==> src/rtl/mem_arbiter.sv <==
// mem_arbiter: round-robin arbiter sharing one memory port between NUM_REQ requesters.
// Latency: request captured at edge E0 (valid from E0); completion pulses the cycle after ready is sampled.
// Backpressure: one transaction in flight; requesters hold req_valid/payload until their req_ready pulse.
// Optional watchdog enabled by defining MEM_ARB_TIMEOUT_EN (aborts after TIMEOUT unacknowledged BUSY cycles).
`ifndef WIDTH
`define WIDTH 8
`endif
`ifndef ADDR_WIDTH
`define ADDR_WIDTH 8
`endif

module mem_arbiter #(
  parameter int NUM_REQ = 2,
  parameter int TIMEOUT = 255
) (
  input  logic                           clk,
  input  logic                           rst,
  input  logic [NUM_REQ-1:0]             req_valid,
  input  logic [NUM_REQ-1:0]             req_wr_rd,
  input  logic [NUM_REQ*`ADDR_WIDTH-1:0] req_addr,
  input  logic [NUM_REQ*`WIDTH-1:0]      req_wdata,
  output logic [NUM_REQ-1:0]             req_ready,
  output logic [NUM_REQ-1:0]             rsp_valid,
  output logic [`WIDTH-1:0]              rsp_rdata,
  output logic [1:0]                     grant_id,
  output logic                           err,
  output logic                           valid,
  output logic                           wr_rd,
  output logic [`ADDR_WIDTH-1:0]         addr,
  output logic [`WIDTH-1:0]              wdata,
  input  logic                           ready,
  input  logic [`WIDTH-1:0]              rdata
);

  localparam int AW = `ADDR_WIDTH;
  localparam int DW = `WIDTH;

  // Elaboration-time guard on the supported configuration range.
  if (NUM_REQ < 2 || NUM_REQ > 4 || TIMEOUT < 1 || TIMEOUT > 255) begin : g_bad_cfg
    $error("mem_arbiter: NUM_REQ must be 2..4 and TIMEOUT 1..255");
  end

  typedef enum logic {S_IDLE = 1'b0, S_BUSY = 1'b1} state_t;

  state_t             state_q;
  logic [NUM_REQ-1:0] req_ready_q;
  logic [NUM_REQ-1:0] rsp_valid_q;
  logic [DW-1:0]      rsp_rdata_q;
  logic [DW-1:0]      wdata_q;
  logic [AW-1:0]      addr_q;
  logic [1:0]         grant_q;
  logic [1:0]         last_q;
  logic               valid_q;
  logic               wr_rd_q;

  // Padded to 4 bits so a 2-bit requester index always selects in range.
  logic [3:0]         elig_pad;
  logic [3:0]         wr_rd_pad;
  logic [1:0]         win_d;
  logic               win_vld_d;
  logic [NUM_REQ-1:0] gnt_oh;

  // A requester being told req_ready this cycle is retiring; never re-grant it on this edge.
  assign elig_pad  = 4'(req_valid & ~req_ready_q);
  assign wr_rd_pad = 4'(req_wr_rd);
  assign gnt_oh    = {{(NUM_REQ-1){1'b0}}, 1'b1} << grant_q;

  // Round-robin pick: first eligible requester searching upward from last+1, wrapping.
  always_comb begin
    win_vld_d = 1'b0;
    win_d     = 2'd0;
    for (int k = 1; k <= NUM_REQ; k++) begin
      if (!win_vld_d && elig_pad[2'((int'(last_q) + k) % NUM_REQ)]) begin
        win_vld_d = 1'b1;
        win_d     = 2'((int'(last_q) + k) % NUM_REQ);
      end
    end
  end

`ifdef MEM_ARB_TIMEOUT_EN
  logic [7:0] cnt_q;
  logic       err_q;
`endif

  // Arbiter FSM: capture in IDLE, hold the memory request in BUSY until ready (or watchdog).
  always_ff @(posedge clk or negedge rst) begin
    if (!rst) begin
      state_q     <= S_IDLE;
      req_ready_q <= '0;
      rsp_valid_q <= '0;
      rsp_rdata_q <= '0;
      wdata_q     <= '0;
      addr_q      <= '0;
      grant_q     <= 2'd0;
      last_q      <= 2'(NUM_REQ - 1);
      valid_q     <= 1'b0;
      wr_rd_q     <= 1'b0;
`ifdef MEM_ARB_TIMEOUT_EN
      cnt_q       <= 8'd0;
      err_q       <= 1'b0;
`endif
    end else begin
      // Completion indications are single-cycle pulses.
      req_ready_q <= '0;
      rsp_valid_q <= '0;
`ifdef MEM_ARB_TIMEOUT_EN
      err_q       <= 1'b0;
`endif
      case (state_q)
        S_IDLE: begin
          if (win_vld_d) begin
            wr_rd_q <= wr_rd_pad[win_d];
            addr_q  <= req_addr[int'(win_d)*AW +: AW];
            wdata_q <= req_wdata[int'(win_d)*DW +: DW];
            valid_q <= 1'b1;
            grant_q <= win_d;
            state_q <= S_BUSY;
`ifdef MEM_ARB_TIMEOUT_EN
            cnt_q   <= 8'd0;
`endif
          end
        end
        S_BUSY: begin
          if (ready) begin
            valid_q     <= 1'b0;
            req_ready_q <= gnt_oh;
            if (!wr_rd_q) begin
              rsp_rdata_q <= rdata;
              rsp_valid_q <= gnt_oh;
            end
            last_q  <= grant_q;
            state_q <= S_IDLE;
          end
`ifdef MEM_ARB_TIMEOUT_EN
          // Abort on the edge where the stall count would reach TIMEOUT; a same-edge ready wins above.
          else if (cnt_q == 8'(TIMEOUT - 1)) begin
            valid_q     <= 1'b0;
            req_ready_q <= gnt_oh;
            err_q       <= 1'b1;
            last_q      <= grant_q;
            state_q     <= S_IDLE;
          end else begin
            cnt_q <= cnt_q + 8'd1;
          end
`endif
        end
        default: state_q <= S_IDLE;
      endcase
    end
  end

  assign req_ready = req_ready_q;
  assign rsp_valid = rsp_valid_q;
  assign rsp_rdata = rsp_rdata_q;
  assign grant_id  = grant_q;
  assign valid     = valid_q;
  assign wr_rd     = wr_rd_q;
  assign addr      = addr_q;
  assign wdata     = wdata_q;
`ifdef MEM_ARB_TIMEOUT_EN
  assign err       = err_q;
`else
  assign err       = 1'b0;
`endif

endmodule

==> config.mk <==
export PLATFORM = asap7
export DESIGN_NAME = mem_arbiter
export DESIGN_NICKNAME = d
export VERILOG_FILES = /design/src/rtl/mem_arbiter.sv
export SDC_FILE = /design/constraint.sdc
export NUM_CORES = 1
export LEC_CHECK = 0
export ABC_AREA = 1
export BUFFER_PORTS_ARGS = -buffer_cell BUFx2_ASAP7_75t_R
export CORE_ASPECT_RATIO = 1.1
export CORE_MARGIN = 2
export CORE_UTILIZATION = 40
export CORNER = BC
export CTS_CLUSTER_SIZE = 14
export DETAILED_ROUTE_END_ITERATION = 6
export PLACE_DENSITY = 0.73
export SLEW_MARGIN = 5
export SYNTH_ARGS = -nofsm -noshare
export SYNTH_HDL_FRONTEND = slang
export SYNTH_SLANG_ARGS = --single-unit
==> constraint.sdc <==
# times in ps, capacitances in fF
create_clock -name clk -period 460 [get_ports clk]
set_input_delay 92 -clock clk [delete_from_list [all_inputs] [get_ports clk]]
set_output_delay 92 -clock clk [all_outputs]
set_load 3 [all_outputs]
After elaboration in Yosys (flattened, before gate mapping)
Index checks and enable logic that the tools add are counted.
- output and inout bits: 33
- bits in registers: 34
- bits of input ports: 47
- word-level logic and storage cells: 55
- mux-type cells: 23
- equality and inequality tests: 2
- reductions and logical operators: 6
- shifts and indexed selects: 3
- $lt $le $gt $ge: 3
- add/subtract/negate cells: 2
- bitwise gates (word level): 6
- operators by type and width (kind ; number):
    $shiftx 16x6->8 ; 2
    $mux 2 ; 7
    $mux 1 ; 11
    $lt 2x4->1 const B ; 2
    $bmux 1 s2 ; 3
    $reduce_and 2->1 ; 3
    $and 2x4->4 ; 1
    $ne 2x2->1 const B ; 2
    $not 2->4 ; 1
    $pmux 1 s2 ; 2
    $lt 2x3->1 const B ; 1
    $reduce_and 3->1 ; 1
    $add 1x1->1 const B ; 2
    $and 1x1->1 const A ; 2
    $not 1->1 ; 2
    $shl 1x2->2 const A ; 1
    $logic_and 1x1->1 ; 1
    $logic_not 1->1 ; 1

Longest topological paths before layout
- depth in word-level cells: 11
- depth in mapped cells: 6
- depth with buffers taken out: 5

Least setup slack after synthesis
OpenSTA, ideal clock, no wires.
- path kind: in2reg
- start point: input port req_valid[0]
- end point: register addr_q[7], in the netlist addr[7]
- setup time: 15.0 ps
- buffers on the path: 1
- path slack: 266.5 ps
- required time: 445.0 ps
- arrival: 178.5 ps
- stages on the path: 5
- cells stage by stage: AND2x4 AOI21x1 BUFx6f NOR2x1 OAI21x1
- cells in the longest elaborated chain, start to end: 9
- ends and longest elaborated chain (what ; line ; text):
    start, declared ; 18 ; input logic [NUM_REQ-1:0] req_valid,
    $and 2x4->4 (*) ; 64 ; assign elig_pad = 4'(req_valid & ~req_ready_q);
    $bmux 1 s2 ; 73 ; if (!win_vld_d && elig_pad[2'((int'(last_q) + k) % NUM_REQ)]) begin
    $mux 1 (implied by the code) (2 in series) ; 73 ;
    $mux 1 ; 73 ;
    $logic_not 1->1 ; 73 ;
    $logic_and 1x1->1 ; 73 ;
    $mux 2 or $mux 1 (tied branches) ; 73 ;
    $shiftx 16x6->8 or $reduce_and 2->1 (tied branches) ; -- ;
    end signal, assigned ; 113 ; addr_q <= req_addr[int'(win_d)*AW +: AW];
    end, declared ; 50 ; logic [AW-1:0] addr_q;
Every way passes the cells marked *; elsewhere a longest branch is shown, timed or not. The select of a mux whose other input is x is not followed.
A chain may end at the register's enable or synchronous reset.

Final worst setup path
- start point: register wr_rd_q, in the netlist wr_rd
- end point: output port wr_rd
- RTL lines (what ; line ; text):
    start, declared ; 54 ; logic wr_rd_q;
    start signal, assigned ; 112 ; wr_rd_q <= wr_rd_pad[win_d];
    end, declared ; 28 ; output logic wr_rd,
No word-level cell between the ends.

==> reports/metrics.cfg <==
[pwr]
swShare = 0.4532
ir_drop_mv = 2.771
power_frac_clock = 0.109
power_uw = 607.7
power.density_nw_per_um2 = 17420
p_sw_uw = 275.4
power_frac_seq = 0.330
leakage_nw = 14.47
combinationalPowerShare = 0.561
intPower_uw = 332.3

[route]
viasPerCell = 5.517
ant_nets = 0
first_pass_iters = 3
wl_um = 603
wl_per_cell_um = 1.703
drtIter0Drc = 37
drcViolationCount = 0
vias = 1953

[clock_tree]
cts-root-buf = BUFx2
cts.repair.resized = 0
tritoncts = done
htree_levels = 2
cts_sinks = 33
clk_pin_slew_ps = 25
numCtsBuffers = 5
cts_hold_buf = 0
worstSkewPairLatency_ps = 38
cts_setup_buffers = 0
clockBufferDepth = 2

[timing]
setup_viol = 0
finClkSkew_ps = 3.639
setup_tns_ps = 0
layout_setup_ws_ps = 222.2
holdWs_ps = 44.69
drv_slew = 0
max_freq_mhz = 4205
slew_headroom = 0.5650
post-route-min-period_ps = 237.8
fin_crit_sh = 0.5169
worstMarginPinSlew_ps = 139.2
rsz0062_at_grt = no
finalHoldViolations = 0

[cells_and_area]
drive_above_1_share = 0.3129
diodes = 0
fillers = 377
utilization = 0.5657
fin_nets = 340
area_delta_synth_final_pct = 34.66
final_cell_mix = BUFx2 (82), OAI21x1 (52), INVx1 (36)
finalInstanceArea_um2 = 34.89
fin_cells = 354
layout_commonest_cell = BUFx2

[place]
pre_cts_ws_ps = 219.1
dp_hpwl_um = 496.1
dpl.cell_count = 346
port_buffers = 77
routabilityCongestion = 0.5370
place_area_um2 = 34.19

[hold_path]
hold_class = reg2reg

[critical_path]
path_buf_inv = 2
cpLargestDelayFamily = flip-flops
cp.arrival_ps = 146
critPathCaptureType = output port
crit_fanout = 10
critical_path_class = reg2out
worst_path_max_delay_cell = DFFASRHQNx1
cp_cell_sequence = INVx1, BUFx2
start_kind = flip-flop
cp_data_required_time_ps = 368
cp_slowest_stage_delay_ps = 66

[synthesis]
yosysSeqAreaShare = 0.4828
ys_types = 17
yosys_warnings = 1
synth_area_um2 = 25.91
syn_inst = 183
avgSynthCellArea_um2 = 0.1416
ys_seq_elements = 33

[floorplan]
fp.dieW_um = 11.67
core_um2 = 61.67
floorplan.initialDensity = 0.4201
die_area_um2 = 145.2
die_h_um = 12.44
ios = 80
num_rows = 30

[grt]
grt_pass1_wl_um = 950
grt_max_degree = 34
first_global_vias = 1893
grt_overflow = 0
track_usage = 0.05207

[outcome]
status = finished, final reports clean

[job]
maxCapViolCount = 0

## cells by family after synthesis
logic type,synth area share
AND/OR/NAND/NOR,0.1283
AO/OA/AOI/OAI,0.2842
other,0.003376
buffers and inverters,0.1013
flip-flops,0.4828
## metal layers
layer / vias to the layer above / routed length (µm) / part of all wire / global-route usage
M7: - / 0 / 0 / 0
M6: 0 / 0 / 0 / 0
M5: 0 / 74 / 0.12 / 0.03697
M4: 51 / 66 / 0.11 / 0.02783
M3: 127 / 271 / 0.45 / 0.09726
M2: 1014 / 191 / 0.32 / 0.09607
M1: 761 / - / - / -
## power by group through the flow
| stage | sequential (mW) | clock [mW] | combinational [mW] |
|---|---|---|---|
| after detailed placement | 0.204 | 0 | 0.345 |
| after global routing | 0.204 | 0.0704 | 0.360 |
| final | 0.200 | 0.0664 | 0.341 |
| after global placement | 0.204 | 0 | 0.341 |
| after floorplan | 0.198 | 0 | 0.265 |
| after CTS | 0.201 | 0.0676 | 0.345 |
## registers in the layout, summed over array words and instances, names as in the netlist
register and count:
addr 8, rsp_rdata 8, wdata 8, req_ready 2
rsp_valid 2, grant_id 1, last_q 1, state_q 1
valid 1, wr_rd 1
## worst paths after layout
kind | startpoint | to | slack (ps) | cells after the start
max | wr_rd | wr_rd | 222 | 2
min | wdata[7] | wdata[7] | 45 | 3
max reg2reg | state_q | wdata[1] | 232 | 6
min reg2reg | wdata[7] | wdata[7] | 45 | 3
max in group asynchronous | rst | last_q[0] | 341 | 1
min in group asynchronous | rst | wdata[3] | 66 | 1
## cell usage after synthesis
master / instances / area share
OAI21x1: 52 / 0.23
INVx1: 36 / 0.061
DFFASRHQNx1: 33 / 0.48
NOR2x1: 21 / 0.071
AO21x1: 11 / 0.037
AND3x1: 10 / 0.034
BUFx2: 4 / 0.011
BUFx6f: 3 / 0.017
AND2x4: 2 / 0.011
AOI21x1: 2 / 0.0090
BUFx4f: 2 / 0.0090
NAND2x1: 2 / 0.0068
BUFx3: 1 / 0.0034
NAND2x2: 1 / 0.0056
OA21x2: 1 / 0.0039
TIEHIx1: 1 / 0.0017
TIELOx1: 1 / 0.0017
## worst reg2reg max path: cells and delay by family, from the launching register on
kind	cells	stage delay, ps
flip-flops	1	47
AO/OA/AOI/OAI	3	90
buffers and inverters	3	77
## area by class of cell
cell class / count / area [µm²] / share of cell area
repair buffers: 80 / 6.138 / 0.1759
multi-input cells: 102 / 10.69 / 0.3063
well taps: 60 / 1.750 / 0.05015
tie cells: 35 / 1.531 / 0.04388
flip-flops and latches: 33 / 12.51 / 0.3585
clock inverters: 2 / 0.1604 / 0.004597
inverters: 36 / 1.575 / 0.04513
clock buffers: 6 / 0.5395 / 0.01546
No activity file was read; power rests on OpenSTA's default activity.
